File: src/rtl/bandai_mapper_pkg.sv
// Shared types and constants for the Bandai-style cartridge mapper.
// MAPPER_WIDE_BANK_EN selects 16-bit bank registers and data bus.
package bandai_mapper_pkg;

  typedef enum logic [1:0] {
    ST_ARMED,
    ST_SHIFT,
    ST_DONE
  } unlock_state_t;

  localparam int CTRL_REARM_BIT = 0;
  localparam int CTRL_BUSY_BIT  = 6;
  localparam int CTRL_ARMED_BIT = 7;

  localparam logic [7:0] HI_PORT_OFFSET = 8'h10;

  localparam int DEF_SEQ_LEN = 18;
  localparam logic [DEF_SEQ_LEN-1:0] DEF_SEQ_PAT = 18'h05140;

`ifdef MAPPER_WIDE_BANK_EN
  localparam int DQ_W = 16;
`else
  localparam int DQ_W = 8;
`endif

  typedef struct packed {
    logic       hit;
    logic       ctrl;
    logic       hi;
    logic [3:0] idx;
  } port_dec_t;

endpackage

File: src/rtl/bandai_mapper_gen_unlock.sv
// Unlock bit-stream generator: waits armed, streams the pattern LSB first,
// then idles high until re-armed from the mapper's control register.
module unlock_seq_gen
  import bandai_mapper_pkg::*;
#(
  parameter int                   SEQ_LEN = DEF_SEQ_LEN,
  parameter logic [SEQ_LEN-1:0]   SEQ_PAT = DEF_SEQ_PAT
) (
  input  logic CLK,
  input  logic RST,
  input  logic trigger,
  input  logic rearm,
  output logic SO,
  output logic ARMED,
  output logic busy
);

  localparam int CNT_W = $clog2(SEQ_LEN + 1);

  unlock_state_t      state, state_nxt;
  logic [SEQ_LEN-1:0] sreg, sreg_nxt;
  logic [CNT_W-1:0]   cnt, cnt_nxt;
  logic               so_q, so_nxt;

  always_ff @(posedge CLK or posedge RST) begin
    if (RST) begin
      state <= ST_ARMED;
      sreg  <= '1;
      cnt   <= '0;
      so_q  <= 1'b1;
    end else begin
      state <= state_nxt;
      sreg  <= sreg_nxt;
      cnt   <= cnt_nxt;
      so_q  <= so_nxt;
    end
  end

  // SO is registered, so bit 0 leaves on the very edge that samples the trigger.
  always_comb begin
    state_nxt = state;
    sreg_nxt  = sreg;
    cnt_nxt   = cnt;
    so_nxt    = so_q;
    case (state)
      ST_ARMED: begin
        if (trigger) begin
          so_nxt    = SEQ_PAT[0];
          sreg_nxt  = {1'b1, SEQ_PAT[SEQ_LEN-1:1]};
          cnt_nxt   = CNT_W'(1);
          state_nxt = ST_SHIFT;
        end
      end
      ST_SHIFT: begin
        if (cnt == CNT_W'(SEQ_LEN)) begin
          so_nxt    = 1'b1;
          state_nxt = ST_DONE;
        end else begin
          so_nxt   = sreg[0];
          sreg_nxt = {1'b1, sreg[SEQ_LEN-1:1]};
          cnt_nxt  = cnt + CNT_W'(1);
        end
      end
      ST_DONE: begin
        so_nxt = 1'b1;
        if (rearm) state_nxt = ST_ARMED;
      end
      default: state_nxt = ST_ARMED;
    endcase
  end

  assign SO    = so_q;
  assign ARMED = (state == ST_ARMED);
  assign busy  = (state == ST_SHIFT);

endmodule

File: src/rtl/bandai_mapper_gen.sv
// Cartridge mapper top: WEn synchroniser, write capture, bank file, decode.
// MAPPER_WIDE_BANK_EN adds 16-bit banks with separately addressed high bytes.
module bandai_mapper_gen
  import bandai_mapper_pkg::*;
#(
  parameter int                 NBANK       = 4,
  parameter int                 RADDR_W     = 7,
  parameter logic [7:0]         BASE_PORT   = 8'hC0,
  parameter logic [7:0]         UNLOCK_PORT = 8'hA5,
  parameter int                 SEQ_LEN     = DEF_SEQ_LEN,
  parameter logic [SEQ_LEN-1:0] SEQ_PAT     = DEF_SEQ_PAT
) (
  input  logic               CLK,
  input  logic               RST,
  input  logic               CEn,
  input  logic               SSn,
  input  logic               WEn,
  input  logic               OEn,
  input  logic [7:0]         ADDR,
  input  logic [3:0]         SEG,
  input  logic [DQ_W-1:0]    DQ_I,
  output logic [DQ_W-1:0]    DQ_O,
  output logic               DQ_OE,
  output logic               SO,
  output logic               SO_OE,
  output logic               ROMCEn,
  output logic               RAMCEn,
  output logic [RADDR_W-1:0] RADDR,
  output logic               ARMED
);

  localparam int IDXW = (NBANK > 1) ? $clog2(NBANK) : 1;

  logic [DQ_W-1:0] bank [NBANK];
  logic            we_s1, we_s2, we_s3;
  logic            cap_valid;
  logic [7:0]      cap_addr;
  logic [DQ_W-1:0] cap_data;
  logic            io_cyc, mem_cyc, commit, rearm, trigger, busy;
  port_dec_t       cap_dec, rd_dec;

  function automatic port_dec_t decode_port(input logic [7:0] a);
    port_dec_t d;
    int        off;
    d   = '0;
    off = int'(a) - int'(BASE_PORT);
    if (off >= 0 && off < NBANK) begin
      d.hit = 1'b1;
      d.idx = 4'(off);
    end else if (off == NBANK) begin
      d.hit  = 1'b1;
      d.ctrl = 1'b1;
    end
`ifdef MAPPER_WIDE_BANK_EN
    else if (off >= int'(HI_PORT_OFFSET) && off < int'(HI_PORT_OFFSET) + NBANK) begin
      d.hit = 1'b1;
      d.hi  = 1'b1;
      d.idx = 4'(off - int'(HI_PORT_OFFSET));
    end
`endif
    return d;
  endfunction

  assign io_cyc  = ~SSn & CEn;
  assign mem_cyc = SSn & ~CEn;
  assign cap_dec = decode_port(cap_addr);
  assign rd_dec  = decode_port(ADDR);
  assign commit  = we_s2 & ~we_s3 & cap_valid;
  assign rearm   = commit & cap_dec.ctrl & cap_data[CTRL_REARM_BIT];
  assign trigger = io_cyc & (ADDR == UNLOCK_PORT);

  // Bus and data are re-captured every cycle the synced strobe is low, so the
  // last values before WEn rises are the ones committed.
  always_ff @(posedge CLK or posedge RST) begin
    if (RST) begin
      we_s1     <= 1'b1;
      we_s2     <= 1'b1;
      we_s3     <= 1'b1;
      cap_valid <= 1'b0;
      cap_addr  <= '0;
      cap_data  <= '0;
    end else begin
      we_s1 <= WEn;
      we_s2 <= we_s1;
      we_s3 <= we_s2;
      if (~we_s2 & io_cyc) begin
        cap_valid <= 1'b1;
        cap_addr  <= ADDR;
        cap_data  <= DQ_I;
      end else if (commit) begin
        cap_valid <= 1'b0;
      end
    end
  end

  always_ff @(posedge CLK or posedge RST) begin
    if (RST) begin
      for (int i = 0; i < NBANK; i++) bank[i] <= '1;
    end else if (commit & cap_dec.hit & ~cap_dec.ctrl) begin
`ifdef MAPPER_WIDE_BANK_EN
      if (cap_dec.hi) bank[cap_dec.idx[IDXW-1:0]][15:8] <= cap_data[7:0];
      else            bank[cap_dec.idx[IDXW-1:0]][7:0]  <= cap_data[7:0];
`else
      bank[cap_dec.idx[IDXW-1:0]] <= cap_data;
`endif
    end
  end

  unlock_seq_gen #(
    .SEQ_LEN (SEQ_LEN),
    .SEQ_PAT (SEQ_PAT)
  ) u_unlock (
    .CLK     (CLK),
    .RST     (RST),
    .trigger (trigger),
    .rearm   (rearm),
    .SO      (SO),
    .ARMED   (ARMED),
    .busy    (busy)
  );

  assign SO_OE  = ~RST;
  assign ROMCEn = ~(mem_cyc & (SEG >= 4'd2));
  assign RAMCEn = ~(mem_cyc & (SEG == 4'd1));
  assign DQ_OE  = io_cyc & rd_dec.hit & ~OEn & WEn;

  // Segments beyond the bank file fold bank 0 into the upper address bits.
  always_comb begin
    RADDR = '0;
    if (mem_cyc && SEG != 4'd0) begin
      if (int'(SEG) < NBANK) RADDR = bank[SEG[IDXW-1:0]][RADDR_W-1:0];
      else                   RADDR = {bank[0][RADDR_W-5:0], SEG};
    end
  end

  always_comb begin
    DQ_O = '0;
    if (DQ_OE) begin
      if (rd_dec.ctrl) begin
        DQ_O[CTRL_ARMED_BIT] = ARMED;
        DQ_O[CTRL_BUSY_BIT]  = busy;
      end else begin
`ifdef MAPPER_WIDE_BANK_EN
        if (rd_dec.hi) DQ_O = {8'h00, bank[rd_dec.idx[IDXW-1:0]][15:8]};
        else           DQ_O = {8'h00, bank[rd_dec.idx[IDXW-1:0]][7:0]};
`else
        DQ_O = bank[rd_dec.idx[IDXW-1:0]];
`endif
      end
    end
  end

endmodule

File: config.mk
export PLATFORM = asap7
export DESIGN_NAME = bandai_mapper_gen
export DESIGN_NICKNAME = d
export VERILOG_FILES = /design/src/rtl/bandai_mapper_pkg.sv /design/src/rtl/bandai_mapper_gen_unlock.sv /design/src/rtl/bandai_mapper_gen.sv
export SDC_FILE = /design/constraint.sdc
export NUM_CORES = 1
export LEC_CHECK = 0
export ABC_AREA = 1
export BUFFER_PORTS_ARGS = -buffer_cell BUFx2_ASAP7_75t_R
export CAP_MARGIN = 0
export CORE_ASPECT_RATIO = 1.4
export CORE_MARGIN = 1.2
export CORE_UTILIZATION = 60
export CORNER = TC
export CTS_CLUSTER_DIAMETER = 20
export DETAILED_ROUTE_END_ITERATION = 10
export PLACE_DENSITY = 0.85
export SYNTH_ARGS = -nofsm -noshare
export SYNTH_HDL_FRONTEND = slang
export SYNTH_SLANG_ARGS = --single-unit
File: constraint.sdc
# times in ps, capacitances in fF
create_clock -name CLK -period 460 [get_ports CLK]
set_input_delay 23 -clock CLK [delete_from_list [all_inputs] [get_ports CLK]]
set_output_delay 23 -clock CLK [all_outputs]
set_load 2 [all_outputs]
# Yosys cells after proc, flatten, opt, wreduce, memory -nomap -nowiden
# Cells that the tools add are included.
dict set report op_classes {
  bitwise_logic 27
  n_eq_ne 11
  addsub 3
  multipliers 0
  shift 0
  order_cmp 10
  reduce_logical 12
  n_mux 37
  n_div 0
}
# operator count
set op_table {}
lappend op_table {{$mux 18} 2}
lappend op_table {{$pmux 18 s2} 1}
lappend op_table {{$bmux 8 s2} 2}
lappend op_table {{$bwmux 32} 1}
lappend op_table {{$mux 8} 4}
lappend op_table {{$mux 7} 4}
lappend op_table {{$eq 9x4->1 const B} 2}
lappend op_table {{$ge 9x1->1 const B} 2}
lappend op_table {{$lt 9x4->1 const B} 2}
lappend op_table {{$sub 8x8->9 const B} 2}
lappend op_table {{$demux 8 s2} 1}
lappend op_table {{$mux 2} 8}
lappend op_table {{$and 1x1->1} 15}
lappend op_table {{$mux 5} 2}
lappend op_table {{$pmux 5 s2} 1}
lappend op_table {{$ge 3x3->1 const B} 3}
lappend op_table {{$not 1->1} 9}
lappend op_table {{$not 2->3} 3}
lappend op_table {{$eq 8x8->1 const B} 1}
lappend op_table {{$mux 1} 8}
lappend op_table {{$mux 6} 1}
lappend op_table {{$ne 2x2->1 const B} 3}
lappend op_table {{$pmux 2 s3} 1}
lappend op_table {{$reduce_and 3->1} 2}
lappend op_table {{other kinds (16)} 20}
dict set report word_totals {
  register_bits 78
  latchBits 0
  memories 0
  rom_bits 0
  ramBits 0
}

# Depth between registers and ports, before layout
# Gate-level depths: netlist (run 1).
dict set report logic_depth {
  depth_word 10
  ltp_mapped 9
  mapped_depth_nobuf 8
}

# By module
# From an unflattened synthesis (run 1), not the netlist that was laid out.
dict set report hier_totals {
  hier_cells 525
  area_unflattened_um2 73.819
}
# mod cells_each instances area_each_um2
set by_module_without_submodules {}
lappend by_module_without_submodules {bandai_mapper_gen 393 1 54.121}
lappend by_module_without_submodules {unlock_seq_gen 132 1 19.698}

# Least setup slack after synthesis (run 1)
# No wires, ideal clock.
dict set report synth_timing {
  path_kind {input to output}
  from {input RST}
  to {output SO_OE}
  path_stages 1
  setup_slack_ps 108.6
  arrival_ps 328.4
  path_buffers 0
  path_cell_list {INVx1}
}
dict set report synth_via {
  elab_chain_len 1
}
# element line
set synth_rtl {}
lappend synth_rtl {{start: declaration} bandai_mapper_gen.sv:14} ;# input logic RST,
lappend synth_rtl {{$not 1->1} bandai_mapper_gen.sv:122} ;# assign SO_OE = ~RST;
lappend synth_rtl {{end: declaration} bandai_mapper_gen.sv:25} ;# output logic SO_OE,
# No other way between the ends.

# Worst setup path after layout (run 1)
dict set report layout_timing {
  from {input ADDR[4]}
  to {output DQ_O[3]}
}
dict set report layout_via {
  elab_chain_len 10
  word_cells_on_any_way 18
  classes_between {add/sub (1); order compare (2); eq/ne (1); mux (9); bitwise (4); reduce/logical (1)}
}
# element line
set layout_rtl {}
lappend layout_rtl {{start: declaration} bandai_mapper_gen.sv:19} ;# input logic [7:0] ADDR,
lappend layout_rtl {{$sub 8x8->9 (*)} bandai_mapper_gen.sv:46} ;# off = int'(a) - int'(BASE_PORT);
lappend layout_rtl {{$ge 9x1->1 or $lt 9x4->1 (tied branches)} bandai_mapper_gen.sv:47} ;# if (off >= 0 && off < NBANK) begin
lappend layout_rtl {{$logic_and 1x1->1} bandai_mapper_gen.sv:47}
lappend layout_rtl {{$mux 2} bandai_mapper_gen.sv:47}
lappend layout_rtl {{$not 2->3 (not written as such)} bandai_mapper_gen.sv:147} ;# DQ_O = bank[rd_dec.idx[IDXW-1:0]];
lappend layout_rtl {{$bmux 8 s2} bandai_mapper_gen.sv:147}
lappend layout_rtl {{$mux 8 (not written as such) (2 in series)} bandai_mapper_gen.sv:147}
lappend layout_rtl {{$mux 6} bandai_mapper_gen.sv:139} ;# if (rd_dec.ctrl) begin
lappend layout_rtl {{$mux 8 (*)} bandai_mapper_gen.sv:138} ;# if (DQ_OE) begin
lappend layout_rtl {{end: declaration} bandai_mapper_gen.sv:22} ;# output logic [DQ_W-1:0] DQ_O,
# Mark *: on every way between the ends. The rest lies on a longest branch, timed or not. The select of a mux whose other input is x is not followed.

==> results.toml, run 1 <==
[worst_setup_path]
critPathArrivalTime_ps = 314
path_delay_family = "simple AND/OR/NAND/NOR gates"
crit_fanout = 19
start_kind = "input pin"
cp-end-kind = "primary output"
cp_common_cell = "BUFx2"
slowest_delay_ps = 71
critPathSlowestCell = "NAND3x2"
path_buf_inv = 4
required_ps = 437
critPathKind = "in -> out"
cp_cell_sequence = "BUFx2, BUFx2, NOR2x1, NAND3x2, NOR2x1, INVx1, AOI21x1, BUFx2"

[floorplanning]
io-pin-count = 47
start_util = 0.622
dieHeight_um = 15.4
placementRows = 47
core_area_sq_um = 117
die_area_sq_um = 181
die_w_um = 11.7

[timing]
worstMarginPinSlew_ps = 217
fin_crit_sh = 0.733
fin_setup_tns_ps = 0
skew_ps = 4.99
slew_viol_final = 0
rsz0062_at_grt = "no"
setup_viol = 0
hold_violations = 1
fin_hold_ws_ps = -1.42
fmax_mhz = 2970
period_minus_slack_ps = 337
slew_headroom = 0.321

[detailed_routing]
wl_m3_um = 733
post-route-drc-count = 0
drt-pass1-iter-count = 4
wl_m4_um = 107
drtIter0Drc = 84
num_vias = 4969
ant_nets = 0
drt_wl_total_mm = 1.34
wl_per_cell_um = 1.73
drt-m2-wl_um = 456
via_per_inst = 6.41

[clock_network]
cts_tree = "done"
cts.path.max_buffers = 2
post-cts-setup-buffers = 0
cts_root_buffer = "BUFx4"
path_clk_slew_ps = 27
ctsResizeCount = 0
htree_levels = 3
clock_latency_ps = 66
cts_buffers = 9
cts_hold_buffers = 34
cts.sinks = 77

[synth]
synth-compound-area-share = 0.224
synth_flop_cell = "DFFASRHQNx1"
ys_types = 29
synthAdderAreaFrac = 0
synth_comb_area_leader = "simple AND/OR/NAND/NOR gates"
ys_ff_latch = 77
async_flop_share = 1.00
synth_area_sq_um = 72.9
synthCells = 528
synth-seq-area-share = 0.400
syn_area_per_cell_sq_um = 0.138
synthXorXnorAreaFrac = 0.00220
yosys.area_share.simple = 0.291
ys_warn_count = 1

[placement]
port_buffers = 46
dpl_cell_area_sq_um = 80.7
place.gp.congestion = 0.600
hpwlAfterDp_um = 986
placed_cells = 725

[finish]
layout-drive-gt1-share = 0.225
stdcell_count = 775
final_area_sq_um = 85.0
multiInputGateArea_sq_um = 37.7
syn_to_final_growth_pct = 16.7
fillCellCount = 596
ff_latch_area_sq_um = 29.2
n_antenna_cell = 0
nets = 702

[power_and_ir_drop]
p_leak_nw = 57.0
p_sw_mw = 0.198
sw_frac_of_total = 0.408
p_clk_frac = 0.257
power.internal_mw = 0.287
peakVddDrop_v = 0.00176
seq_power_share = 0.455
combPwrFrac = 0.289
power_density_mw_per_mm2 = 5700

[global_route]
grt-ovfl-total = 0
grt_pass1_vias = 4764
grt_start_max_net_pins = 42
gr-usage-all-layers = 0.0945
grt_first_pass_wirelength_mm = 2.24

[run_status]
outcome = "finished with violations"
violations = "hold timing"

[hold_path]
min_path_type = "in -> async"

[run]
max-cap-violations = 0
worst min-delay path: stages:
cell and delay [ps]:
BUFx2 15, BUFx2 19, INVx3 46
sequential cells by signal, indices dropped and copies added (netlist names):
signal and flops:
cap_addr 8, bank 32, u_unlock.state 2, we_s1 1, u_unlock.sreg 17, u_unlock.cnt 5
we_s2 1, u_unlock.SO 1, we_s3 1, cap_valid 1, cap_data 8
per-layer routing:
metal | vias up | global-route usage | share of wire
M3 | 284 | 0.203 | 0.55
M2 | 2730 | 0.205 | 0.34
M7 | - | 0 | 0
M6 | 0 | 0 | 0
M5 | 0 | 0.0314 | 0.034
M4 | 40 | 0.0189 | 0.080
M1 | 1915 | - | -
final timing paths:
path | from | to | slack (ps) | depth (start not counted)
worst max-delay path | ADDR[4] | DQ_O[3] | 123 | 8
worst min-delay path | RST | cap_data[1] | -1 | 3
worst max register to register | we_s2 | bank[21] | 144 | 8
worst min register to register | we_s1 | we_s2 | 47 | 1
max in group asynchronous | RST | bank[7] | 312 | 4
min in group CLK | WEn | we_s1 | 7 | 4
logic make-up after synthesis:
family,Yosys count
XOR/XNOR,1
AO/OA/AOI/OAI,153
flip-flops,77
other,1
buffers and inverters,108
AND/OR/NAND/NOR,188
through the flow:
stage                     hold WS, ps  setup WS (ps)  power [mW]   util
after detailed placement         29.8            139       0.360  0.689
after global placement           29.7            141       0.356  0.689
after CTS                        4.53            122       0.486  0.726
after global routing            0.786            111       0.503  0.726
final                           -1.42            123       0.485  0.726
after floorplan                  12.6           42.7       0.340      -
final cells by class:
type	instances	area share
multi-input combinational	342	0.443
sequential	77	0.343
tie	77	0.0396
clock buffer	9	0.0108
inverter	84	0.0458
tap	94	0.0322
timing repair buffer	85	0.0744
clock inverter	7	0.0108
Yosys cell counts (3+ instances only):
cell type | number | share of area
NAND2x1 | 52 | 0.062
AND3x1 | 5 | 0.0060
INVx2 | 6 | 0.0048
OA21x2 | 13 | 0.018
OAI21x1 | 58 | 0.093
AND2x2 | 18 | 0.022
DFFASRHQNx1 | 77 | 0.40
AOI21x1 | 35 | 0.056
NOR3x1 | 17 | 0.037
NAND3x1 | 33 | 0.073
INVx1 | 76 | 0.046
BUFx2 | 16 | 0.016
NOR2x1 | 47 | 0.056
AO21x1 | 46 | 0.055
BUFx6f | 3 | 0.0060
OR3x1 | 3 | 0.0036
OR4x1 | 3 | 0.0042
layout by cell type (no fill, tap or decap):
master / instances
AOI21x1: 35
OA21x2: 13
CKINVDCx5p33: 1
OR2x2: 2
NOR3x2: 2
INVx6: 3
BUFx4: 9
XNOR2x2: 1
AND2x2: 18
INVx4: 4
NOR2x2: 2
TIEHIx1: 77
OR4x1: 3
NOR3x1: 17
BUFx3: 4
AND3x1: 5
NAND2x1: 52
NAND3x2: 2
DFFASRHQNx1: 77
BUFx6f: 1
NOR2x1: 47
NAND3x1: 33
BUFx2: 80
INVx2: 7
INVx3: 2
OR3x1: 3
OAI21x1: 58
AO21x1: 46
INVx1: 74
AOI22x1: 1
NAND2x2: 2
power groups by stage:
stage | Combinational [mW] | Clock, mW | Sequential [mW]
3_5_place_dp | 0.135 | 0 | 0.225
4_1_cts | 0.140 | 0.126 | 0.220
3_3_place_gp | 0.132 | 0 | 0.224
6_report | 0.140 | 0.124 | 0.220
2_1_floorplan | 0.119 | 0 | 0.221
5_1_grt | 0.148 | 0.133 | 0.222
(Power assumes the default switching activity.)
==> run 2, diff against run 1 <==
Clock period 460 ps to 330 ps, I/O delays scaled along.
==> run 2 against run 1 <==
The flow now finishes without violations. Global-route usage up 0.32 points. Utilization up 0.83 points. Final area up 1.1%. Worst setup slack worse by 78 ps. Combinational power up 43%. Count of clock-buffer cells in the layout up 2. Power up 41%. Non-clock buffer count up 12. Sequential power up 40%. Largest cell class unchanged. Register-to-register slack worse by 100 ps. Highest routed layer unchanged. Clock power up 41%.
==> results.toml, run 2 (same netlist as run 1, synthesis figures left out) <==
[global_route]
grt_start_max_net_pins = 36
gr-usage-all-layers = 0.0977
grt_first_pass_wirelength_mm = 2.34
grt_pass1_vias = 4868
grt-ovfl-total = 0

[timing]
rsz0062_at_grt = "no"
period_minus_slack_ps = 285
skew_ps = 4.93
worstMarginPinSlew_ps = 150
fin_setup_tns_ps = 0
slew_viol_final = 0
fmax_mhz = 3510
hold_violations = 0
setup_viol = 0
fin_crit_sh = 0.864
slew_headroom = 0.531
fin_hold_ws_ps = 3.05

[floorplanning]
core_area_sq_um = 117
io-pin-count = 47
die_area_sq_um = 181
start_util = 0.622
placementRows = 47
die_w_um = 11.7
dieHeight_um = 15.4

[finish]
largest_reg_flops = 32
final_area_sq_um = 86.0
syn_to_final_growth_pct = 18.0
final_cell_mix = "82 x BUFx2, 77 x DFFASRHQNx1, 77 x TIEHIx1"
fillCellCount = 605
nets = 714
max_flop_register = "bank"
layout-drive-gt1-share = 0.238
mostFrequentLayoutCell = "BUFx2"
n_antenna_cell = 0
top_regs = "bank (32), u_unlock.sreg (17)"

[worst_setup_path]
required_ps = 376
worst-r2r-setup-slack_ps = 45
startpoint = "u_unlock.state[1]"
critPathSlowestCell = "DFFASRHQNx1"
rr_startpoint = "u_unlock.state[1]"
critPathKind = "reg -> reg"
critPathArrivalTime_ps = 331
path_delay_family = "compound AO/OA/AOI/OAI gates"
path_buf_inv = 3
crit_fanout = 16
slowest_delay_ps = 81
cp_cell_sequence = "INVx2, NOR2x2, INVx2, AOI21x1, AOI21x1, BUFx3, AO21x1"
worstRegToRegCells = 7
cp-end-kind = "flop"
start_kind = "flop"
reg2reg_to = "u_unlock.sreg[10]"

[placement]
place.gp.congestion = 0.560
port_buffers = 46
hpwlAfterDp_mm = 1.08
dpl_cell_area_sq_um = 81.7

[clock_network]
ctsResizeCount = 0
path_clk_slew_ps = 26
cts_tree = "done"
cts.path.max_buffers = 2
cts.sinks = 77
cts_buffers = 9
clock_latency_ps = 64
post-cts-setup-buffers = 0
htree_levels = 3
cts_root_buffer = "BUFx4"

[detailed_routing]
via_per_inst = 6.37
drt-pass1-iter-count = 4
post-route-drc-count = 0
wl_per_cell_um = 1.76
num_vias = 5015
ant_nets = 0
drt_wl_total_mm = 1.38
drtIter0Drc = 121

[power_and_ir_drop]
peakVddDrop_v = 0.00391
p_leak_nw = 58.9
power_density_mw_per_mm2 = 7950

[run_status]
outcome = "finished clean"

[hold_path]
whs_path_depth = 4
min_path_type = "in -> reg"
hold_end = "we_s1"
hp-start = "WEn"

[run]
max-cap-violations = 0
-- run 2: how the worst max path moves through the flow --
stage                              to  depth (start not counted)
detailed placement  u_unlock.sreg[14]                          7
global route        u_unlock.sreg[10]                          7
floorplan             u_unlock.cnt[3]                          7
finish              u_unlock.sreg[10]                          7
global placement    u_unlock.sreg[12]                          7
CTS                 u_unlock.sreg[10]                          7
-- run 2: routing by layer --
layer | routed length [um] | vias to the layer above | GRT usage
M7 | 0 | - | 0
M6 | 0 | 0 | 0
M2 | 440 | 2734 | 0.206
M1 | - | 1940 | -
M5 | 36 | 0 | 0.0245
M4 | 122 | 39 | 0.0222
M3 | 785 | 302 | 0.218
-- run 2: what timing repair did --
item	4_1_cts	5_1_grt
hold buffers	36	0
endpoints found under the hold margin	31	0
endpoints found under the setup margin	0	0
-- run 2: worst register-to-register path: stages, from the launching register on --
cell,delay [ps]
DFFASRHQNx1,81
INVx2,20
NOR2x2,20
INVx2,20
AOI21x1,31
AOI21x1,30
BUFx3,40
AO21x1,27
-- run 2: final cells by class --
| type | instances | area [sq um] | area share |
|---|---|---|---|
| flip-flops and latches | 77 | 29.2 | 0.339 |
| tie cells | 77 | 3.37 | 0.0392 |
| clock inverters | 5 | 0.408 | 0.00475 |
| well taps | 94 | 2.74 | 0.0319 |
| repair buffers | 97 | 7.46 | 0.0868 |
| multi-input cells | 342 | 37.7 | 0.438 |
| inverters | 84 | 3.89 | 0.0453 |
| clock buffers | 11 | 1.27 | 0.0147 |
-- run 2: power breakdown --
| group | internal [mW] | switching, mW | leakage, nW | total [mW] |
|---|---|---|---|---|
| Combinational | 0.0756 | 0.125 | 44.6 | 0.200 |
| Clock | 0.0760 | 0.0994 | 2.01 | 0.175 |
| Sequential | 0.266 | 0.0421 | 12.3 | 0.308 |
-- run 2: through the flow --
stage | power, mW | instances | util | setup WS [ps]
global route | 0.706 | 787 | 0.734 | 36.7
finish | 0.684 | 787 | 0.734 | 44.7
floorplan | 0.474 | 604 | - | 68.6
CTS | 0.684 | 787 | 0.734 | 48.3
global placement | 0.501 | 735 | 0.697 | 63.4
detailed placement | 0.506 | 735 | 0.697 | 52.9
==> run 3, diff against run 2 <==
--- a/config.mk
+++ b/config.mk
@@ -8,5 +8,4 @@
 export ABC_AREA = 1
 export BUFFER_PORTS_ARGS = -buffer_cell BUFx2_ASAP7_75t_R
-export CAP_MARGIN = 0
 export CORE_ASPECT_RATIO = 1.4
 export CORE_MARGIN = 1.2
==> constraint.sdc (replaced) <==
# times in ps, capacitances in fF
create_clock -name CLK -period 330 [get_ports CLK]
set_input_delay 66 -clock CLK [delete_from_list [all_inputs] [get_ports CLK]]
set_output_delay 66 -clock CLK [all_outputs]
set_load 2 [all_outputs]
==> run 3 against run 2 <==
Global-route usage fell by 0.42 points. Count of clock-buffer cells in the layout rose by 4. Utilization fell by 1.3 points. Critical endpoint is now DQ_O[0]. Via count fell by 3.6%. Clock skew rose by 0.15 ps. Routed wire length fell by 3.6%. Die area did not move. Fmax fell by 12%. Power rose by 0.38%. Largest cell class unchanged. Combinational power fell by 3%. Register-to-register slack improved by 9 ps. Flip-flop and latch count did not move.
==> results.toml, run 3 (same netlist as run 1, synthesis figures left out) <==
[run_status]
outcome = "finished clean"

[clock_network]
cts_tree = "done"
htree_levels = 3
path_clk_slew_ps = 22
cts.path.max_buffers = 2
cts.sinks = 77
cts_root_buffer = "BUFx4"
clock_latency_ps = 63
cts_buffers = 9

[finish]
nets = 686
max_flop_register = "bank"
syn_to_final_growth_pct = 15.8
largest_reg_flops = 32
fillCellCount = 584
layout-drive-gt1-share = 0.208
top_regs = "bank (32), u_unlock.sreg (17)"
final_cell_mix = "77 x DFFASRHQNx1, 77 x TIEHIx1, 73 x INVx1"
n_antenna_cell = 0

[timing]
rsz0062_at_grt = "no"
fmax_mhz = 3090
setup_viol = 0
slew_viol_final = 0
hold_violations = 0
fin_hold_ws_ps = 20.7
fin_ws_ps = 6.86
slew_headroom = 0.530
skew_ps = 5.08
period_minus_slack_ps = 323
worstMarginPinSlew_ps = 150
fin_crit_sh = 0.979

[detailed_routing]
wl_per_cell_um = 1.76
drt-pass1-iter-count = 3
wl_m3_um = 764
wl_m4_um = 110
ant_nets = 0
via_per_inst = 6.38
drt_wl_total_mm = 1.33
drt-m2-wl_um = 411
drtIter0Drc = 74
post-route-drc-count = 0
num_vias = 4835

[power_and_ir_drop]
p_clk_frac = 0.270
power.internal_mw = 0.436
p_sw_mw = 0.251
peakVddDrop_v = 0.00274
combPwrFrac = 0.283
power_density_mw_per_mm2 = 8130
p_leak_nw = 58.3
seq_power_share = 0.447
sw_frac_of_total = 0.365
finalPower_mw = 0.686

[hold_path]
min_path_type = "in -> reg"
hp-start = "WEn"

[worst_setup_path]
required_ps = 264
start_kind = "input pin"
critPathKind = "in -> out"
cp-end-kind = "primary output"
crit_fanout = 18
rr_startpoint = "u_unlock.state[1]"
startpoint = "ADDR[4]"
critPathArrivalTime_ps = 257

[floorplanning]
start_util = 0.622
core_area_sq_um = 117
placementRows = 47
die_w_um = 11.7
io-pin-count = 47
die_area_sq_um = 181
dieHeight_um = 15.4

[global_route]
grt_first_pass_wirelength_mm = 2.24
grt-ovfl-total = 0
grt_start_max_net_pins = 43
grt_pass1_vias = 4786
gr-usage-all-layers = 0.0935

[placement]
place_ws_ps = -1.17
hpwlAfterDp_mm = 1.07
place.gp.congestion = 0.582
port_buffers = 46

[run]
max-cap-violations = 0
run 3: what timing repair did:
item	CTS	global route
pin swaps	2	1
resized for setup	1	1
endpoints found under the hold margin	0	1
cloned	0	0
setup buffers	1	0
hold buffers	0	1
endpoints found under the setup margin	5	6
run 3: metrics by stage:
stage | utilization | TNS (ps) | area (sq um) | instances
after floorplan | - | 0 | 76.2 | 604
after global placement | 0.703 | 0 | 82.4 | 741
after detailed placement | 0.703 | -2.99 | 82.4 | 741
after CTS | 0.720 | 0 | 84.4 | 757
after global routing | 0.721 | 0 | 84.4 | 758
final | 0.721 | 0 | 84.4 | 758
run 3: critical path, cell delays in order:
cell and delay, ps:
BUFx2 19, NOR2x1 27, NAND3x2 27, BUFx6f 34
NOR3x1 23, OAI21x1 18, AOI21x1 11, BUFx2 24
run 3: final cells by class:
| class | count | area [sq um] | area share |
|---|---|---|---|
| inverter | 84 | 3.91 | 0.0463 |
| timing repair buffer | 69 | 5.70 | 0.0675 |
| tap | 94 | 2.74 | 0.0325 |
| multi-input combinational | 342 | 37.7 | 0.447 |
| tie | 77 | 3.37 | 0.0399 |
| sequential | 77 | 29.2 | 0.346 |
| clock buffer | 15 | 1.79 | 0.0212 |
run 3: path summary, 6_finish.rpt:
check | slack, ps | end | depth (start not counted)
worst max-delay path | 7 | DQ_O[0] | 8
worst max register to register | 54 | u_unlock.sreg[12] | 7
worst min-delay path | 21 | we_s1 | 2
min in group asynchronous | 31 | cap_addr[2] | 3
max in group asynchronous | 224 | bank[3] | 3
worst min register to register | 47 | we_s2 | 1
run 3: power by group through the flow:
stage | logic, mW | registers, mW | clock network (mW)
finish | 0.194 | 0.307 | 0.186
global route | 0.205 | 0.310 | 0.195
CTS | 0.194 | 0.307 | 0.186
detailed placement | 0.193 | 0.314 | 0
global placement | 0.190 | 0.311 | 0
floorplan | 0.166 | 0.308 | 0
run 3: per-layer routing:
metal  track usage  vias to the layer above  share of wire
M1               -                     1882              -
M5          0.0307                        2          0.035
M4          0.0195                       43          0.082
M3           0.212                      254           0.57
M7               0                        -              0
M2           0.188                     2654           0.31
M6               0                        0              0
